### src/rtl/ram_access_arbiter_if.sv
// Bus bundle between the two RAM clients, the clear control and the RAM
// ports. The arbiter uses the slave view; clients and the RAM use master.
interface ram_access_arbiter_if #(
  parameter int SIZE  = 8,
  parameter int DEPTH = 8
);
  localparam int AW = $clog2(DEPTH);

  logic            clear;
  logic            busy;

  logic            a_req;
  logic            a_write;
  logic [AW-1:0]   a_addr;
  logic [SIZE-1:0] a_wdata;
  logic            a_gnt;
  logic            a_rvalid;

  logic            b_req;
  logic            b_write;
  logic [AW-1:0]   b_addr;
  logic [SIZE-1:0] b_wdata;
  logic            b_gnt;
  logic            b_rvalid;

  logic [SIZE-1:0] rdata;

  logic [AW-1:0]   ram_waddr;
  logic [SIZE-1:0] ram_write_data;
  logic            ram_write_en;
  logic [AW-1:0]   ram_raddr;
  logic [SIZE-1:0] ram_read_data;

  modport slave (
    input  clear,
    output busy,
    input  a_req, a_write, a_addr, a_wdata,
    output a_gnt, a_rvalid,
    input  b_req, b_write, b_addr, b_wdata,
    output b_gnt, b_rvalid,
    output rdata,
    output ram_waddr, ram_write_data, ram_write_en, ram_raddr,
    input  ram_read_data
  );

  modport master (
    output clear,
    input  busy,
    output a_req, a_write, a_addr, a_wdata,
    input  a_gnt, a_rvalid,
    output b_req, b_write, b_addr, b_wdata,
    input  b_gnt, b_rvalid,
    input  rdata,
    input  ram_waddr, ram_write_data, ram_write_en, ram_raddr,
    output ram_read_data
  );
endinterface

### src/rtl/ram_access_arbiter.sv
// Round-robin arbiter sharing one simple dual-port RAM between clients A
// and B, with a built-in sweep that zero-fills every RAM entry.
module ram_access_arbiter #(
  parameter int SIZE  = 8,
  parameter int DEPTH = 8
) (
  input  logic                 clk,
  input  logic                 rst,
  ram_access_arbiter_if.slave  bus
);
  localparam int AW = $clog2(DEPTH);
  // Sweep counter carries one extra bit so a power-of-two DEPTH never aliases
  localparam logic [AW:0] LAST_ADDR = (AW + 1)'(DEPTH - 1);

  typedef enum logic {IDLE, CLEAR} state_t;

  state_t      r_state;
  logic        r_last;
  logic [AW:0] r_sweepCount;
  logic        r_aRvalid;
  logic        r_bRvalid;

  logic        w_serve;
  logic        w_aGnt;
  logic        w_bGnt;

  // A cycle only serves a client when idle, not starting a sweep, and not in reset
  assign w_serve = (r_state == IDLE) && !bus.clear && !rst;
  assign w_aGnt  = w_serve && bus.a_req && (!bus.b_req || r_last);
  assign w_bGnt  = w_serve && bus.b_req && (!bus.a_req || !r_last);

  assign bus.a_gnt    = w_aGnt;
  assign bus.b_gnt    = w_bGnt;
  assign bus.a_rvalid = r_aRvalid && !rst;
  assign bus.b_rvalid = r_bRvalid && !rst;
  assign bus.busy     = (r_state == CLEAR) && !rst;
  assign bus.rdata    = bus.ram_read_data;

  // Steer the RAM ports from the sweep or the granted client; idle ports rest at zero
  always_comb begin
    bus.ram_write_en   = 1'b0;
    bus.ram_waddr      = '0;
    bus.ram_write_data = '0;
    bus.ram_raddr      = '0;
    if ((r_state == CLEAR) && !rst) begin
      bus.ram_write_en = 1'b1;
      bus.ram_waddr    = r_sweepCount[AW-1:0];
    end else if (w_aGnt) begin
      if (bus.a_write) begin
        bus.ram_write_en   = 1'b1;
        bus.ram_waddr      = bus.a_addr;
        bus.ram_write_data = bus.a_wdata;
      end else begin
        bus.ram_raddr = bus.a_addr;
      end
    end else if (w_bGnt) begin
      if (bus.b_write) begin
        bus.ram_write_en   = 1'b1;
        bus.ram_waddr      = bus.b_addr;
        bus.ram_write_data = bus.b_wdata;
      end else begin
        bus.ram_raddr = bus.b_addr;
      end
    end
  end

  // State, round-robin pointer, sweep counter and read-owner tags
  always_ff @(posedge clk) begin
    if (rst) begin
      r_state      <= IDLE;
      r_last       <= 1'b1;
      r_sweepCount <= '0;
      r_aRvalid    <= 1'b0;
      r_bRvalid    <= 1'b0;
    end else begin
      r_aRvalid <= w_aGnt && !bus.a_write;
      r_bRvalid <= w_bGnt && !bus.b_write;
      if (w_aGnt) begin
        r_last <= 1'b0;
      end else if (w_bGnt) begin
        r_last <= 1'b1;
      end
      case (r_state)
        IDLE: begin
          if (bus.clear) begin
            r_sweepCount <= '0;
            r_state      <= CLEAR;
          end
        end
        CLEAR: begin
          r_sweepCount <= r_sweepCount + 1'b1;
          if (r_sweepCount == LAST_ADDR) begin
            r_state <= IDLE;
          end
        end
        default: r_state <= IDLE;
      endcase
    end
  end
endmodule

### src/flat_wrapper.sv
// flat-port wrapper written by rule: the top's interface ports become plain ports
module ram_access_arbiter_flat 
#(
  parameter int SIZE  = 8,
  parameter int DEPTH = 8
)
  (clk, rst, bus_clear, bus_busy, bus_a_req, bus_a_write, bus_a_addr, bus_a_wdata, bus_a_gnt, bus_a_rvalid, bus_b_req, bus_b_write, bus_b_addr, bus_b_wdata, bus_b_gnt, bus_b_rvalid, bus_rdata, bus_ram_waddr, bus_ram_write_data, bus_ram_write_en, bus_ram_raddr, bus_ram_read_data);
  ram_access_arbiter_if #(.SIZE(SIZE), .DEPTH(DEPTH)) bus_i ();
  input  logic clk;
  input  logic rst;
  input wire logic [$bits(bus_i.clear)-1:0] bus_clear;
  output wire logic [$bits(bus_i.busy)-1:0] bus_busy;
  input wire logic [$bits(bus_i.a_req)-1:0] bus_a_req;
  input wire logic [$bits(bus_i.a_write)-1:0] bus_a_write;
  input wire logic [$bits(bus_i.a_addr)-1:0] bus_a_addr;
  input wire logic [$bits(bus_i.a_wdata)-1:0] bus_a_wdata;
  output wire logic [$bits(bus_i.a_gnt)-1:0] bus_a_gnt;
  output wire logic [$bits(bus_i.a_rvalid)-1:0] bus_a_rvalid;
  input wire logic [$bits(bus_i.b_req)-1:0] bus_b_req;
  input wire logic [$bits(bus_i.b_write)-1:0] bus_b_write;
  input wire logic [$bits(bus_i.b_addr)-1:0] bus_b_addr;
  input wire logic [$bits(bus_i.b_wdata)-1:0] bus_b_wdata;
  output wire logic [$bits(bus_i.b_gnt)-1:0] bus_b_gnt;
  output wire logic [$bits(bus_i.b_rvalid)-1:0] bus_b_rvalid;
  output wire logic [$bits(bus_i.rdata)-1:0] bus_rdata;
  output wire logic [$bits(bus_i.ram_waddr)-1:0] bus_ram_waddr;
  output wire logic [$bits(bus_i.ram_write_data)-1:0] bus_ram_write_data;
  output wire logic [$bits(bus_i.ram_write_en)-1:0] bus_ram_write_en;
  output wire logic [$bits(bus_i.ram_raddr)-1:0] bus_ram_raddr;
  input wire logic [$bits(bus_i.ram_read_data)-1:0] bus_ram_read_data;
  assign bus_i.clear = bus_clear;
  assign bus_busy = bus_i.busy;
  assign bus_i.a_req = bus_a_req;
  assign bus_i.a_write = bus_a_write;
  assign bus_i.a_addr = bus_a_addr;
  assign bus_i.a_wdata = bus_a_wdata;
  assign bus_a_gnt = bus_i.a_gnt;
  assign bus_a_rvalid = bus_i.a_rvalid;
  assign bus_i.b_req = bus_b_req;
  assign bus_i.b_write = bus_b_write;
  assign bus_i.b_addr = bus_b_addr;
  assign bus_i.b_wdata = bus_b_wdata;
  assign bus_b_gnt = bus_i.b_gnt;
  assign bus_b_rvalid = bus_i.b_rvalid;
  assign bus_rdata = bus_i.rdata;
  assign bus_ram_waddr = bus_i.ram_waddr;
  assign bus_ram_write_data = bus_i.ram_write_data;
  assign bus_ram_write_en = bus_i.ram_write_en;
  assign bus_ram_raddr = bus_i.ram_raddr;
  assign bus_i.ram_read_data = bus_ram_read_data;
  ram_access_arbiter #(.SIZE(SIZE), .DEPTH(DEPTH)) u_core (.clk(clk), .rst(rst), .bus(bus_i));
endmodule
### config.mk
export PLATFORM = ihp-sg13g2
export DESIGN_NAME = ram_access_arbiter_flat
export DESIGN_NICKNAME = d
export VERILOG_FILES = /design/src/rtl/ram_access_arbiter_if.sv /design/src/rtl/ram_access_arbiter.sv /design/src/flat_wrapper.sv
export SDC_FILE = /design/constraint.sdc
export NUM_CORES = 1
export LEC_CHECK = 0
export BUFFER_PORTS_ARGS = -buffer_cell sg13g2_buf_4
export CORE_AREA = 18 18 81 84
export DETAILED_ROUTE_END_ITERATION = 10
export DIE_AREA = 0 0 99 102
export GPL_TIMING_DRIVEN = 1
export PLACE_DENSITY = 0.71
export SLEW_MARGIN = 20
export SYNTH_ARGS = -nofsm -noshare
export SYNTH_HDL_FRONTEND = slang
export SYNTH_SLANG_ARGS = --single-unit
### constraint.sdc
create_clock -name clk -period 0.97 [get_ports clk]
set_input_delay 0.1455 -clock clk [delete_from_list [all_inputs] [get_ports clk]]
set_output_delay 0.1455 -clock clk [all_outputs]
set_load 0.01 [all_outputs]
### ihp-sg13g2_excerpts/config.mk
# From ihp-sg13g2/config.mk (excerpt)
# A value set with ?= is a default, which the design's own settings replace.
export DONT_USE_CELLS += \
sg13g2_lgcp_1 \
sg13g2_sighold \
sg13g2_slgcp_1 \
sg13g2_dfrbp_2
export IO_PLACER_V ?= Metal2
export IO_PLACER_H ?= Metal3
export MIN_ROUTING_LAYER    ?= Metal2
export MAX_ROUTING_LAYER    ?= Metal5
### ihp-sg13g2_excerpts/tech.lef
# From ihp-sg13g2/lef/sg13g2_tech.lef (excerpt)
LAYER Metal1
  TYPE ROUTING ;
  DIRECTION HORIZONTAL ;
  PITCH 0.42 ;
  WIDTH 0.16 ;
END Metal1
LAYER Metal2
  TYPE ROUTING ;
  DIRECTION VERTICAL ;
  PITCH 0.48 ;
  WIDTH 0.20 ;
END Metal2
LAYER Metal3
  TYPE ROUTING ;
  DIRECTION HORIZONTAL ;
  PITCH 0.42 ;
  WIDTH 0.20 ;
END Metal3
LAYER Metal4
  TYPE ROUTING ;
  DIRECTION VERTICAL ;
  PITCH 0.48 ;
  WIDTH 0.20 ;
END Metal4
LAYER Metal5
  TYPE ROUTING ;
  DIRECTION HORIZONTAL ;
  PITCH 0.42 ;
  WIDTH 0.20 ;
END Metal5
# From ihp-sg13g2/lef/sg13g2_stdcell.lef (excerpt)
SITE CoreSite
  CLASS CORE ;
  SIZE 0.48 BY 3.78 ;
END CoreSite
### ihp-sg13g2_excerpts/setRC.tcl
# From ihp-sg13g2/setRC.tcl (excerpt)
# kohm/um and pF/um, for estimates until the routed wires are extracted.
set_layer_rc -layer Metal2 -resistance 2.53519E-03 -capacitance 1.69121E-04
set_layer_rc -layer Metal3 -resistance 1.54329E-03 -capacitance 1.82832E-04
set_layer_rc -layer Metal4 -resistance 6.31424E-04 -capacitance 1.66454E-04
set_layer_rc -layer Metal5 -resistance 6.84051E-04 -capacitance 8.57431E-05
set_wire_rc -signal -resistance 2.07259E-03 -capacitance 1.73072E-04
set_wire_rc -clock -resistance 2.48603E-03 -capacitance 1.44812E-04
### ihp-sg13g2_excerpts/cells.lib
/* Parts of the Liberty data used for synthesis and timing (excerpt, values as in the source). It
   holds, for a selection of cell families, the type with the most instances after synthesis of the
   first run. It also covers part of the worst setup path after synthesis of the first run. Delay
   tables are given for some arcs of that path, cut to the rows and columns near its slews and
   loads. Other cells, attributes and tables are omitted. */
/* ihp-sg13g2/lib/sg13g2_stdcell_typ_1p20V_25C.lib */
library (sg13g2_stdcell_typ_1p20V_25C) {
  delay_model : table_lookup;
  capacitive_load_unit (1,pf);
  leakage_power_unit : "1pW";
  time_unit : "1ns";
  voltage_unit : "1V";
  nom_temperature : 25;
  nom_voltage : 1.2;
  operating_conditions (sg13g2_stdcell_typ_1p20V_25C) {
    process : 1;
    temperature : 25;
    voltage : 1.2;
  }
  lu_table_template (TIMING_DELAY_7x7ds1) {
    variable_1 : input_net_transition;
    variable_2 : total_output_net_capacitance;
  }
  cell (sg13g2_dfrbpq_1) {
    area : 48.9888;
    pin (Q) {
      direction : "output";
      function : "IQ";
      timing () {
        related_pin : "CLK";
        timing_sense : non_unate;
        timing_type : rising_edge;
        cell_fall (TIMING_DELAY_7x7ds1) {
          index_1 ("0.0186, 0.0966");
          index_2 ("0.001, 0.0234, 0.039, 0.0648");
          values ( \
            "0.154285, 0.209118, 0.243731, 0.300859", \
            "0.191894, 0.246853, 0.281603, 0.338701" \
          );
        }
      }
    }
    pin (CLK) {
      direction : "input";
      capacitance : 0.00276968;
    }
    pin (D) {
      direction : "input";
      capacitance : 0.00141962;
    }
    pin (RESET_B) {
      direction : "input";
      capacitance : 0.00508666;
    }
    ff (IQ,IQN) {
      clear : "RESET_B'";
      clocked_on : "CLK";
      next_state : "D";
    }
  }
  cell (sg13g2_inv_1) {
    area : 5.4432;
    cell_leakage_power : 63.0032;
    pin (Y) {
      direction : "output";
      function : "!(A)";
    }
    pin (A) {
      direction : "input";
      capacitance : 0.00286745;
    }
  }
  cell (sg13g2_nand4_1) {
    area : 10.8864;
    cell_leakage_power : 91.5718;
    pin (Y) {
      direction : "output";
      function : "!(A*B*C*D)";
      timing () {
        related_pin : "C";
        timing_sense : negative_unate;
        timing_type : combinational;
        cell_fall (TIMING_DELAY_7x7ds1) {
          index_1 ("0.0966, 0.174");
          index_2 ("0.001, 0.0234");
          values ( \
            "0.10484, 0.287102", \
            "0.122763, 0.31317" \
          );
        }
      }
    }
    pin (A) {
      direction : "input";
      capacitance : 0.00287103;
    }
    pin (B) {
      direction : "input";
      capacitance : 0.00301034;
    }
    pin (C) {
      direction : "input";
      capacitance : 0.00302907;
    }
    pin (D) {
      direction : "input";
      capacitance : 0.00299934;
    }
  }
  cell (sg13g2_nor3_2) {
    area : 16.3296;
    pin (Y) {
      direction : "output";
      function : "!(A+B+C)";
      timing () {
        related_pin : "B";
        timing_sense : negative_unate;
        timing_type : combinational;
        cell_rise (TIMING_DELAY_7x7ds1) {
          index_1 ("0.0186, 0.0966, 0.174");
          index_2 ("0.001, 0.0468");
          values ( \
            "0.0646975, 0.269395", \
            "0.0892436, 0.298488", \
            "0.103805, 0.324675" \
          );
        }
      }
    }
    pin (A) {
      direction : "input";
      capacitance : 0.00575969;
    }
    pin (B) {
      direction : "input";
      capacitance : 0.0057518;
    }
    pin (C) {
      direction : "input";
      capacitance : 0.00557185;
    }
  }
  cell (sg13g2_o21ai_1) {
    area : 9.072;
    cell_leakage_power : 126.64;
    pin (Y) {
      direction : "output";
      function : "!((A1+A2)*B1)";
      timing () {
        related_pin : "A2";
        timing_sense : negative_unate;
        timing_type : combinational;
        cell_rise (TIMING_DELAY_7x7ds1) {
          index_1 ("0.0966, 0.174, 0.3294");
          index_2 ("0.001, 0.0234");
          values ( \
            "0.0878974, 0.251992", \
            "0.108542, 0.286795", \
            "0.138326, 0.351492" \
          );
        }
      }
    }
    pin (A1) {
      direction : "input";
      capacitance : 0.00337155;
    }
    pin (A2) {
      direction : "input";
      capacitance : 0.0033406;
    }
    pin (B1) {
      direction : "input";
      capacitance : 0.00320963;
    }
  }
}
Word level (Yosys, flattened, before mapping). Index checks and enable logic that the tools add are counted. Widths: inputs -> output; s select.

Equality and inequality tests: 2. Bitwise logic cells: 1. Muxes and demuxes: 27. $add $sub $neg: 1. Reduce and logical (&&, ||, !) cells: 21.

Operators with widths (number): $mux 8 (5); $mux 3 (10); $logic_and 1x1->1 (11); $mux 1 (9); $pmux 4 s2 (1); $logic_not 1->1 (7); $add 4x1->4 const B (1); $eq 4x3->1 const B (1); $mux 4 (1); $logic_or 1x1->1 (2); $ne 2x2->1 const B (1); $pmux 1 s2 (1); $reduce_bool 2->1 (1); $not 1->1 (1).

Logic and storage cells: 57. Register bits: 8.

Longest topological paths before layout. Gate-level depths: netlist of the first run.

Word-level depth: 8. Gate-level depth with buffers: 5. Depth with buffers taken out: 3.

Worst setup path before layout of the first run. Ideal clock, no wire load.

Kind: reg2out. From: register u_core.r_state. To: output bus_ram_raddr[0]. Arrival: 0.731 ns. Data required time: 0.824 ns. Cell stages (with the launch flop): 4. Slack: 0.094 ns. Path through: dfrbpq_1 nor3_2 nand4_1 o21ai_1.

Longest elaborated chain between the ends: 8.

Ends and longest elaborated chain: start: declaration (RTL line ram_access_arbiter.sv:17) `state_t r_state;`; start signal: assignment (RTL line ram_access_arbiter.sv:70) `r_state <= IDLE;`; start signal: assignment (RTL line ram_access_arbiter.sv:87) `r_state <= CLEAR;`; start signal: assignment (RTL line ram_access_arbiter.sv:93) `r_state <= IDLE;`; $not 1->1 (RTL line ram_access_arbiter.sv:28) `assign w_serve = (r_state == IDLE) && !bus.clear && !rst;`; $logic_and 1x1->1 (2 in series) (RTL line ram_access_arbiter.sv:28); $logic_and 1x1->1 (2 in series) (RTL line ram_access_arbiter.sv:30) `assign w_bGnt = w_serve && bus.b_req && (!bus.a_req || !r_last);`; $mux 3 (RTL line ram_access_arbiter.sv:56) `end else if (w_bGnt) begin`; $mux 3 (RTL line ram_access_arbiter.sv:48) `end else if (w_aGnt) begin`; $mux 3 * (RTL line ram_access_arbiter.sv:45) `if ((r_state == CLEAR) && !rst) begin`; end: declaration (RTL line flat_wrapper.sv:29) `output wire logic [$bits(bus_i.ram_raddr)-1:0] bus_ram_raddr;`.

Mark *: on every way between the ends. The rest lies on a longest branch, timed or not.

Worst setup path in the final report of the first run.
From: register u_core.r_state. To: output bus_ram_write_data[1].

Longest elaborated chain between the ends: 8.

Ends and longest elaborated chain: $not 1->1 (RTL line ram_access_arbiter.sv:28); $logic_and 1x1->1 (2 in series) (RTL line ram_access_arbiter.sv:28); $logic_and 1x1->1 (2 in series) (RTL line ram_access_arbiter.sv:30); $mux 8 (RTL line ram_access_arbiter.sv:56); $mux 8 (RTL line ram_access_arbiter.sv:48); $mux 8 * (RTL line ram_access_arbiter.sv:45); end: declaration (RTL line flat_wrapper.sv:27) `output wire logic [$bits(bus_i.ram_write_data)-1:0] bus_ram_write_data;`.

Marks and branches as above.

The excerpt's cells in the synthesized netlist of the first run.
Cells by type: nand4_1 (number 19, area of all instances 206.8 µm²); inv_1 (number 16, area of all instances 87.1 µm²); o21ai_1 (number 12, area of all instances 108.9 µm²); dfrbpq_1 (number 8, area of all instances 391.9 µm²); nor3_2 (number 1, area of all instances 16.3 µm²); types not in the excerpt (16) (number 56, area of all instances 499.0 µm²); all cells (number 112, area of all instances 1310.0 µm²).

Worst setup path after synthesis of the first run, arc by arc. Ideal clock, no wire load.

Kind: reg2out. Clock arrival at the launching flip-flop: 0.0000 ns.

Arc by arc: dfrbpq_1 (arc CLK->Q, edges rise->fall, input transition 0.0000 ns, fanout 9, load 0.0270 pF, cell delay 0.2080 ns); nor3_2 (arc B->Y, edges fall->rise, input transition 0.0893 ns, fanout 4, load 0.0126 pF, cell delay 0.1397 ns); nand4_1 (arc C->Y, edges rise->fall, input transition 0.1193 ns, fanout 4, load 0.0123 pF, cell delay 0.2030 ns); o21ai_1 (arc A2->Y, edges fall->rise, input transition 0.1728 ns, fanout 1, load 0.0100 pF, cell delay 0.1798 ns).

Arrival: 0.7305 ns. Data required time: 0.8245 ns. Slack: 0.0940 ns.

==> results of run 1 <==
[what timing repair did]
item / CTS / global route
setup buffers: 3 / 6
gates resized for setup: 2 / 12
cloned: 0 / 0
setup endpoints to repair: 18 / 18
pin swaps: 17 / 5
[layer usage]
layer | routed length [microns] | vias to the layer above | track usage
Metal2 | 2190 | 438 | 0.145
Metal4 | 83 | 0 | 0.000940
Metal5 | 0 | - | 0
Metal3 | 1880 | 29 | 0.0899
Metal1 | - | 521 | -
[per-stage QoR]
step / cell area [sq um] / instances / hold WS, ns / worst slack (ns)
3_5_place_dp: 2150 / 172 / 0.291 / -0.0671
6_report: 2300 / 184 / 0.129 / -0.180
4_1_cts: 2210 / 178 / 0.134 / -0.170
2_1_floorplan: 1360 / 119 / 0.201 / 0.0940
3_3_place_gp: 2150 / 172 / 0.289 / -0.0328
5_1_grt: 2300 / 184 / 0.118 / -0.271
[worst max-delay path, delay by kind of cell, from the launching register on]
family	cells	cell delay, ns
and+or+nand+nor	2	0.21
AOI/OAI and AO/OA	1	0.08
DFF	1	0.20
buffers and inverters	3	0.36
[power by group through the flow]
| stage | Clock [mW] | Sequential [mW] | Combinational, mW |
|---|---|---|---|
| global placement | 0 | 0.466 | 0.198 |
| CTS | 0.134 | 0.461 | 0.206 |
| floorplan | 0 | 0.466 | 0.0822 |
| global route | 0.153 | 0.462 | 0.242 |
| detailed placement | 0 | 0.466 | 0.202 |
| finish | 0.133 | 0.461 | 0.224 |
[cells in the mapped netlist, drive strengths merged]
cell type	n	area, sq um
dfrbpq	8	392
or2	1	9.07
buf	14	129
nor2	6	43.5
tiehi	1	7.26
nand4	19	207
inv	16	87.1
nand3b	1	12.7
and3	1	12.7
o21ai	12	109
nand2b	2	18.1
nand2	6	43.5
a221oi	1	14.5
nand3	9	81.6
and2	3	27.2
a21oi	4	36.3
nor2b	7	63.5
nor3	1	16.3
[sequential cells by signal, summed over array words and instances, names as in the netlist]
| signal | cells |
|---|---|
| u_core.r_last | 1 |
| u_core.r_bRvalid | 1 |
| u_core.r_sweepCount | 4 |
| u_core.r_state | 1 |
| u_core.r_aRvalid | 1 |
[cells by family after synthesis]
group	Yosys count	synth area share
and+or+nand+nor	56	0.409
buffers and inverters	30	0.165
AOI/OAI and AO/OA	17	0.122
DFF	8	0.299
other	1	0.00554
[path summary, 6_finish.rpt]
path	endpoint	slack, ns	from	depth (start not counted)
setup / recovery	bus_ram_write_data[1]	-0.18	u_core.r_state$_SDFF_PP0_	6
hold reg to reg	u_core.r_sweepCount[3]$_SDFFE_PP0P_	0.31	u_core.r_sweepCount[3]$_SDFFE_PP0P_	2
setup reg to reg	u_core.r_last$_SDFFE_PP1P_	-0.02	u_core.r_state$_SDFF_PP0_	8
hold / removal	u_core.r_bRvalid$_SDFF_PP0_	0.13	bus_b_write	2
[cell type report]
cell class	count	area share
Tie cell	8	0.0252
Inverter	16	0.0379
Clock buffer	3	0.0118
Multi-Input combinational cell	73	0.312
Sequential cell	8	0.171
Timing Repair Buffer	76	0.442
==> qor.log, run 1 <==
INFO  timing         fanout_violations=0
INFO  min_path       hold_class=in2reg
INFO  global_routing grt_first_pass_wirelength=6.35mm
INFO  floorplanning  die_outline_height=102microns
INFO  clock_network  cts_tree=built
INFO  clock_network  worst_skew_pair.late_latency=0.16ns
INFO  finish         end_of_flow_core_utilization=0.574
INFO  finish         layout_commonest_cell=buf_4
INFO  route          routed-via-count=988
INFO  finish         num_antenna_cells=0
INFO  clock_network  max-clock-path-buffers=2
INFO  floorplanning  design.portCount=65
INFO  timing         aggregate_negative_setup_slack=-2.27ns
INFO  floorplanning  rows=17
INFO  timing         setup_viol=19
INFO  placement      dpl.hpwl=3.51mm
INFO  route          drt_pre_antenna_iters=4
INFO  yosys          synth.cell_area=1310squm
INFO  yosys          synth.yosys.seq_area_share=0.299
INFO  setup_path     worst_path_largest_cell_delay=0.20ns
INFO  global_routing grt_start_max_net_pins=9
INFO  clock_network  worst_path_clk_slew=0.05ns
INFO  floorplanning  core_area=4010squm
INFO  route          initialDrtViolationCount=94
INFO  yosys          synthesis.instances=112
INFO  finish         ff_latch_area=394squm
INFO  power          pwr-share-clk=0.163
INFO  power          cellPowerDensity=356nW/um^2
INFO  timing         relSlewSlack=0.932
INFO  setup_path     end_kind=output pin
INFO  setup_path     critical_path.max_fanout=7
INFO  timing         maxSlewViolCount=0
INFO  global_routing track_usage=0.0577
INFO  floorplanning  starting_utilization_of_the_core_area=0.327
INFO  clock_network  cts_buf_count=3
INFO  yosys          postSynthRegisterBits=8
INFO  power          power_switching_share=0.207
INFO  placement      portBuffers=48
INFO  finish         final.fill_count=228
INFO  setup_path     critical_path_arrival=1.00ns
INFO  finish         area_of_the_multi_input_gates=717squm
INFO  power          net_load_switching_power=170uW
INFO  power          comb_power_share=0.274
INFO  finish         num-nets-final=223
INFO  power          seq_power_share=0.564
INFO  route          routed_vias_inst=5.37
INFO  power          intPower=649uW
INFO  timing         fmax=870MHz
INFO  placement      finalWeightedCongestion=0.589
INFO  route          remaining_drc_errors=0
INFO  finish         layout-drive-gt1-share=0.397
INFO  route          routed_wire_length_per_instance=22.6microns
INFO  timing         worst-slew-pin-transition=0.172ns
INFO  floorplanning  dieArea=10,100squm
INFO  timing         fin_skew=0.00381ns
INFO  yosys          yosysUniqueCellTypes=21
INFO  run            max_cap_viol_count=0
INFO  clock_network  cts_hold_repair.buffers=0
INFO  clock_network  cts.sinks=8
INFO  status         run_status=complete, but fails checks
INFO  finish         layout_common_cells=buf_4 (49), nand4_1 (19), inv_1 (16)
INFO  global_routing via_count_of_the_first_global_routing_pass=945
INFO  timing         worst_slack=-0.180ns
INFO  status         violated_checks=negative setup slack
INFO  yosys          yosysWarningCount=1
INFO  power          total_leakage_power=127nW
INFO  route          wl=4.15mm
INFO  yosys          avgSynthCellArea=11.7squm
INFO  clock_network  root_buffer=buf_2
INFO  floorplanning  chipWidth=99microns
INFO  power          total_power=818uW
INFO  global_routing grt-ovfl-total=0
INFO  setup_path     critical_path.startpoint_type=register
INFO  timing         count_of_endpoints_failing_hold_in_the_final_timing_report=0
INFO  power          max_rail_drop_vdd=3.81mV
INFO  setup_path     setup.worst_path.class=reg2out
INFO  setup_path     library_cell_contributing_the_largest_single_delay_on_the_critical_path=dfrbpq_2
INFO  floorplanning  floorplan.tapcells=0
INFO  finish         area_delta_synth_final=75.6%
INFO  timing         timing.final.crit_share=1.19
INFO  timing         final_period_demand_of_the_worst_path=1.15ns
INFO  clock_network  cts_htree_levels=1
INFO  setup_path     cp_data_required_time=0.82ns
INFO  setup_path     worstPathCellList=nor3_2, buf_2, buf_8, nand4_1, o21ai_1, buf_4
INFO  route          drt.antenna.violating_nets=0
INFO  timing         unrepaired_setup_endpoints_after_global_routing=true
INFO  global_routing grt_antenna_before_repair=0
(Power assumes the default switching activity.)
==> run 2: changes to the inputs <==
CORE_AREA = 35 35 98 101   (was 18 18 81 84)
DIE_AREA = 0 0 133 136   (was 0 0 99 102)
==> run 2 against run 1 <==
Effect of this change: the flow still finishes with violations (negative setup slack); routed wire length is 18% higher; hold slack better by 0.11 ns; clock power is 3% lower; clock skew is 0.0015 ns lower; die area is 79% higher; combinational power hardly changed; critical path type unchanged; critical endpoint is now bus_ram_write_data[2]; largest cell class unchanged; highest routed layer unchanged.
==> qor.log, run 2 (synthesized netlist as in run 1, its figures left out) <==
INFO  clock_network  cts_htree_levels=1
INFO  setup_path     critical_path.max_fanout=8
INFO  clock_network  worst_path_clk_slew=0.05ns
INFO  route          initialDrtViolationCount=67
INFO  global_routing via_count_of_the_first_global_routing_pass=1,051
INFO  finish         area_delta_synth_final=74.4%
INFO  floorplanning  die_outline_height=136microns
INFO  setup_path     critical_path_arrival=1.05ns
INFO  timing         finalHoldWorstSlack=0.243ns
INFO  setup_path     worst_path_largest_cell_delay=0.20ns
INFO  power          power_switching_share=0.204
INFO  status         run_status=complete, but fails checks
INFO  power          net_load_switching_power=165uW
INFO  floorplanning  dieArea=18,100squm
INFO  setup_path     end_kind=output pin
INFO  clock_network  cts_tree=built
INFO  timing         fanout_violations=0
INFO  run            max_cap_viol_count=0
INFO  finish         layout_commonest_cell=buf_4
INFO  global_routing grt-ovfl-total=0
INFO  finish         top_register=u_core.r_sweepCount
INFO  floorplanning  starting_utilization_of_the_core_area=0.344
INFO  clock_network  cts.sinks=8
INFO  finish         layout-drive-gt1-share=0.361
INFO  route          remaining_drc_errors=0
INFO  power          cellPowerDensity=356nW/um^2
INFO  global_routing grt_first_pass_wirelength=7.18mm
INFO  finish         end_of_flow_core_utilization=0.601
INFO  power          pwr-share-clk=0.159
INFO  setup_path     library_cell_contributing_the_largest_single_delay_on_the_critical_path=dfrbpq_2
INFO  power          max_rail_drop_vdd=2.97mV
INFO  placement      dpl.hpwl=4.17mm
INFO  power          intPower=647uW
INFO  clock_network  max-clock-path-buffers=2
INFO  route          routed-via-count=974
INFO  power          seq_power_share=0.568
INFO  route          drt.antenna.violating_nets=0
INFO  finish         largest_register_ff_count=4
INFO  finish         num_antenna_cells=0
INFO  timing         unrepaired_setup_endpoints_after_global_routing=true
INFO  finish         final.fill_count=218
INFO  global_routing grt_antenna_before_repair=0
INFO  finish         num-nets-final=222
INFO  route          drt_pre_antenna_iters=4
INFO  setup_path     cp_common_cell=buf_4
INFO  timing         fin_skew=0.00234ns
INFO  clock_network  root_buffer=buf_2
INFO  timing         final_period_demand_of_the_worst_path=1.19ns
INFO  finish         area_of_the_multi_input_gates=699squm
INFO  timing         fmax=839MHz
INFO  floorplanning  rows=16
INFO  clock_network  cts_hold_repair.buffers=0
INFO  route          wl=4.90mm
INFO  setup_path     setup.worst_path.class=reg2out
INFO  timing         timing.final.crit_share=1.23
INFO  placement      portBuffers=48
INFO  setup_path     timing.reg2reg.worst_path_depth=7
INFO  finish         layout_common_cells=buf_4 (49), nand4_1 (19), inv_1 (16), buf_1 (16), o21ai_1 (12)
INFO  power          total_leakage_power=114nW
INFO  setup_path     worstPathCellList=nor3_2, buf_1, nand3_1, buf_4, o21ai_1, buf_4
INFO  setup_path     cp_data_required_time=0.82ns
INFO  floorplanning  chipWidth=133microns
INFO  finish         ff_latch_area=394squm
INFO  floorplanning  design.portCount=65
INFO  timing         maxSlewViolCount=0
INFO  min_path       hold_class=in2reg
INFO  power          total_power=813uW
INFO  timing         worst_slack=-0.222ns
INFO  status         violated_checks=negative setup slack
INFO  power          comb_power_share=0.273
INFO  route          routed_vias_inst=5.32
INFO  timing         worst-slew-pin-transition=0.165ns
INFO  route          routed_wire_length_per_instance=26.8microns
INFO  timing         setup_viol=20
INFO  floorplanning  core_area=3800squm
INFO  timing         count_of_endpoints_failing_hold_in_the_final_timing_report=0
INFO  clock_network  worst_skew_pair.late_latency=0.15ns
INFO  timing         relSlewSlack=0.934
INFO  placement      finalWeightedCongestion=0.596
INFO  min_path       worst_hold_path.num_cells=3
INFO  global_routing grt_start_max_net_pins=9
INFO  global_routing track_usage=0.0371
INFO  floorplanning  floorplan.tapcells=0
INFO  setup_path     critical_path.startpoint_type=register
INFO  clock_network  cts_buf_count=3
run 2: timing repair:
item	in CTS	in global routing
pin swaps	15	5
setup buffers	5	6
resized for setup	8	4
endpoints found under the setup margin	18	19
cloned	0	0
run 2: stage by stage:
stage,instances,setup slack [ns],TNS [ns],cell area [sq um]
2_1_floorplan,119,0.0940,0,1360
3_3_place_gp,171,-0.0974,-0.827,2100
3_5_place_dp,171,-0.126,-1.02,2100
4_1_cts,179,-0.160,-2.02,2210
5_1_grt,183,-0.295,-4.83,2280
6_report,183,-0.222,-3.32,2280
run 2: area by class of cell:
class	count	share of cell area
timing repair buffer	75	0.446
multi-input combinational	73	0.306
sequential	8	0.172
inverter	16	0.0381
tie	8	0.0254
clock buffer	3	0.0119
run 2: final timing paths:
path,from,to,slack (ns)
worst max register to register,u_core.r_state$_SDFF_PP0_,u_core.r_last$_SDFFE_PP1P_,-0.01
worst min-delay path,bus_b_write,u_core.r_bRvalid$_SDFF_PP0_,0.24
worst min register to register,u_core.r_sweepCount[3]$_SDFFE_PP0P_,u_core.r_sweepCount[3]$_SDFFE_PP0P_,0.31
worst max-delay path,u_core.r_state$_SDFF_PP0_,bus_ram_write_data[2],-0.22
run 2: worst max-delay path: cells and delay by family, from the launching register on:
family	cells	cell delay, ns
compound gates	1	0.10
buf+inv	3	0.36
flops	1	0.20
simple gates	2	0.23
run 2: power groups by stage:
stage / Sequential [mW] / Clock (mW) / Combinational [mW]
floorplan: 0.466 / 0 / 0.0822
global placement: 0.466 / 0 / 0.193
detailed placement: 0.466 / 0 / 0.195
CTS: 0.461 / 0.132 / 0.207
global route: 0.461 / 0.141 / 0.241
finish: 0.461 / 0.129 / 0.222
run 2: per-layer routing:
metal	share of wire	routed length, microns	track usage
Metal4	0.018	89	0.000761
Metal3	0.54	2620	0.0704
Metal2	0.45	2190	0.0781
Metal5	0	0	0
==> run 3: changes to the inputs <==
SETUP_SLACK_MARGIN = 0.4   (was not set)
SLEW_MARGIN = not set   (was 20)
clock period = 1.4 ns   (was 0.97 ns; I/O delays follow)
==> run 3 against run 2 <==
Effect of this change: the flow now finishes without violations; clock-buffer cell count unchanged; largest cell class unchanged; power decreased by 31%; setup slack improved by 0.35 ns; utilization increased by 0.38 points; final cell count increased by 0.55%; sequential power decreased by 31%; final area increased by 0.64%; via count decreased by 0.31%; register-to-register slack improved by 0.56 ns.
==> qor.log, run 3 (synthesized netlist as in run 1, its figures left out) <==
INFO  power          net_load_switching_power=113uW
INFO  finish         area_delta_synth_final=75.5%
INFO  global_routing track_usage=0.0372
INFO  global_routing grt_start_max_net_pins=9
INFO  min_path       worst_hold_path.num_cells=2
INFO  route          drt.antenna.violating_nets=0
INFO  timing         timing.final.crit_share=0.912
INFO  finish         layoutNonFillerInstCount=184
INFO  setup_path     critical_path.startpoint_type=register
INFO  setup_path     critical_path_depth=6
INFO  route          routed-via-count=971
INFO  setup_path     cp_num_buf_inv=3
INFO  clock_network  root_buffer=buf_2
INFO  clock_network  cts_tree=built
INFO  status         run_status=completed
INFO  clock_network  cts_hold_repair.buffers=0
INFO  setup_path     crit_path_end=bus_ram_raddr[1]
INFO  run            max_cap_viol_count=0
INFO  setup_path     critical_path.max_fanout=4
INFO  timing         relSlewSlack=0.935
INFO  finish         area_of_the_multi_input_gates=708squm
INFO  min_path       hold_class=in2reg
INFO  route          initialDrtViolationCount=28
INFO  clock_network  cts_buf_count=3
INFO  floorplanning  chipWidth=133microns
INFO  route          wl_metal2=2.35mm
INFO  route          metal3_length=2.60mm
INFO  global_routing grt-ovfl-total=0
INFO  timing         worst-slew-pin-transition=0.163ns
INFO  setup_path     worstPathCellList=nor3_2, buf_2, nand4_1, buf_1, o21ai_1, buf_4
INFO  route          routed_wire_length_per_instance=27.3microns
INFO  clock_network  worst_skew_pair.late_latency=0.15ns
INFO  placement      finalWeightedCongestion=0.597
INFO  clock_network  max-clock-path-buffers=2
INFO  timing         aggregate_negative_setup_slack=0ns
INFO  floorplanning  die_outline_height=136microns
INFO  floorplanning  dieArea=18,100squm
INFO  finish         ff_latch_area=394squm
INFO  finish         end_of_flow_core_utilization=0.604
INFO  timing         fin_skew=0.00398ns
INFO  timing         count_of_endpoints_failing_hold_in_the_final_timing_report=0
INFO  placement      portBuffers=48
INFO  timing         fanout_violations=0
INFO  floorplanning  starting_utilization_of_the_core_area=0.344
INFO  route          drt_pre_antenna_iters=4
INFO  setup_path     kind_of_cell_adding_the_most_delay_to_the_critical_path=buffers and inverters
INFO  timing         final_period_demand_of_the_worst_path=1.28ns
INFO  power          total_leakage_power=115nW
INFO  setup_path     critical_path_arrival=1.07ns
INFO  setup_path     setup.worst_path.class=reg2out
INFO  route          top_layer=Metal4
INFO  finish         layout_commonest_cell=buf_4
INFO  power          comb_power_share=0.277
INFO  timing         maxSlewViolCount=0
INFO  placement      placed_cells_incl_taps=161
INFO  power          power_switching_share=0.201
INFO  setup_path     library_cell_contributing_the_largest_single_delay_on_the_critical_path=dfrbpq_2
INFO  finish         top_register=u_core.r_sweepCount
INFO  timing         unrepaired_setup_endpoints_after_global_routing=true
INFO  finish         largest_register_ff_count=4
INFO  power          max_rail_drop_vdd=1.76mV
INFO  floorplanning  floorplan.tapcells=0
INFO  route          dr_wl_metal4=80microns
INFO  floorplanning  rows=16
INFO  setup_path     critPathLaunch=u_core.r_state$_SDFF_PP0_
INFO  floorplanning  core_area=3800squm
INFO  power          seq_power_share=0.568
INFO  power          intPower=449uW
INFO  finish         layout_common_cells=buf_4 (48), nand4_1 (19), inv_1 (16)
INFO  setup_path     end_kind=output pin
INFO  floorplanning  design.portCount=65
INFO  finish         num_antenna_cells=0
INFO  route          remaining_drc_errors=0
INFO  route          wl=5.03mm
INFO  route          routed_vias_inst=5.28
INFO  global_routing grt_first_pass_wirelength=7.26mm
INFO  setup_path     timing.reg2reg.worst_path_depth=5
INFO  setup_path     rr_startpoint=u_core.r_state$_SDFF_PP0_
INFO  global_routing via_count_of_the_first_global_routing_pass=1,018
INFO  finish         num-nets-final=223
INFO  finish         layout-drive-gt1-share=0.380
INFO  setup_path     reg2reg_to=u_core.r_sweepCount[2]$_SDFFE_PP0P_
INFO  setup_path     cp_data_required_time=1.19ns
INFO  setup_path     regToRegSetupSlack=0.55ns
INFO  placement      dpl.hpwl=4.18mm
INFO  power          cellPowerDensity=245nW/um^2
INFO  setup_path     worst_path_largest_cell_delay=0.19ns
INFO  global_routing grt_antenna_before_repair=0
INFO  clock_network  cts_htree_levels=1
INFO  power          pwr-share-clk=0.155
INFO  timing         fmax=783MHz
INFO  clock_network  worst_path_clk_slew=0.05ns
INFO  timing         setup_viol=0
INFO  clock_network  cts.sinks=8
INFO  finish         final.fill_count=213
==> run 3: cell types whose count changed in the layout (fill, tap and decap cells not counted) <==
cell,change
nand2b_1,-1
nand2_2,+1
buf_2,+3
nand2b_2,+1
buf_4,-1
nand2_1,-1
buf_1,-1
==> run 3: repair_timing <==
item,in CTS,in global routing
setup buffers,13,7
pin swaps,13,4
endpoints found under the setup margin,18,18
resized for setup,17,10
==> run 3: area by class of cell <==
class,count,area share
multi-input cells,73,0.308
flip-flops and latches,8,0.171
inverters,16,0.0379
tie cells,8,0.0253
clock buffers,3,0.0118
repair buffers,76,0.446
==> run 3: per-stage QoR <==
| step | total power [mW] | area, sq um | hold WS [ns] | setup WS (ns) |
|---|---|---|---|---|
| floorplan | 0.380 | 1360 | 0.266 | 0.408 |
| global placement | 0.445 | 1990 | 0.291 | 0.0973 |
| detailed placement | 0.448 | 1990 | 0.307 | 0.0632 |
| CTS | 0.554 | 2200 | 0.200 | 0.150 |
| global route | 0.587 | 2300 | 0.207 | 0.0339 |
| finish | 0.563 | 2300 | 0.208 | 0.123 |
==> run 3: how the worst min path moves through the flow <==
stage                                              from                                   to
finish                                      bus_b_write          u_core.r_bRvalid$_SDFF_PP0_
global route                                bus_b_write          u_core.r_bRvalid$_SDFF_PP0_
CTS                                         bus_b_write          u_core.r_bRvalid$_SDFF_PP0_
detailed placement  u_core.r_sweepCount[3]$_SDFFE_PP0P_  u_core.r_sweepCount[3]$_SDFFE_PP0P_
global placement    u_core.r_sweepCount[3]$_SDFFE_PP0P_  u_core.r_sweepCount[3]$_SDFFE_PP0P_
floorplan                                   bus_b_write          u_core.r_bRvalid$_SDFF_PP0_
==> run 3: layer usage <==
metal	global-route usage	vias to the layer above
Metal5	0	-
Metal4	0.00101	0
Metal3	0.0682	26
Metal2	0.0811	425
Metal1	-	520
==> run 3: power groups by stage <==
| stage | Combinational, mW | Clock [mW] | Sequential [mW] |
|---|---|---|---|
| 5_1_grt | 0.168 | 0.0999 | 0.320 |
| 6_report | 0.156 | 0.0875 | 0.319 |
| 2_1_floorplan | 0.0570 | 0 | 0.323 |
| 4_1_cts | 0.144 | 0.0911 | 0.319 |
| 3_3_place_gp | 0.123 | 0 | 0.323 |
| 3_5_place_dp | 0.125 | 0 | 0.323 |
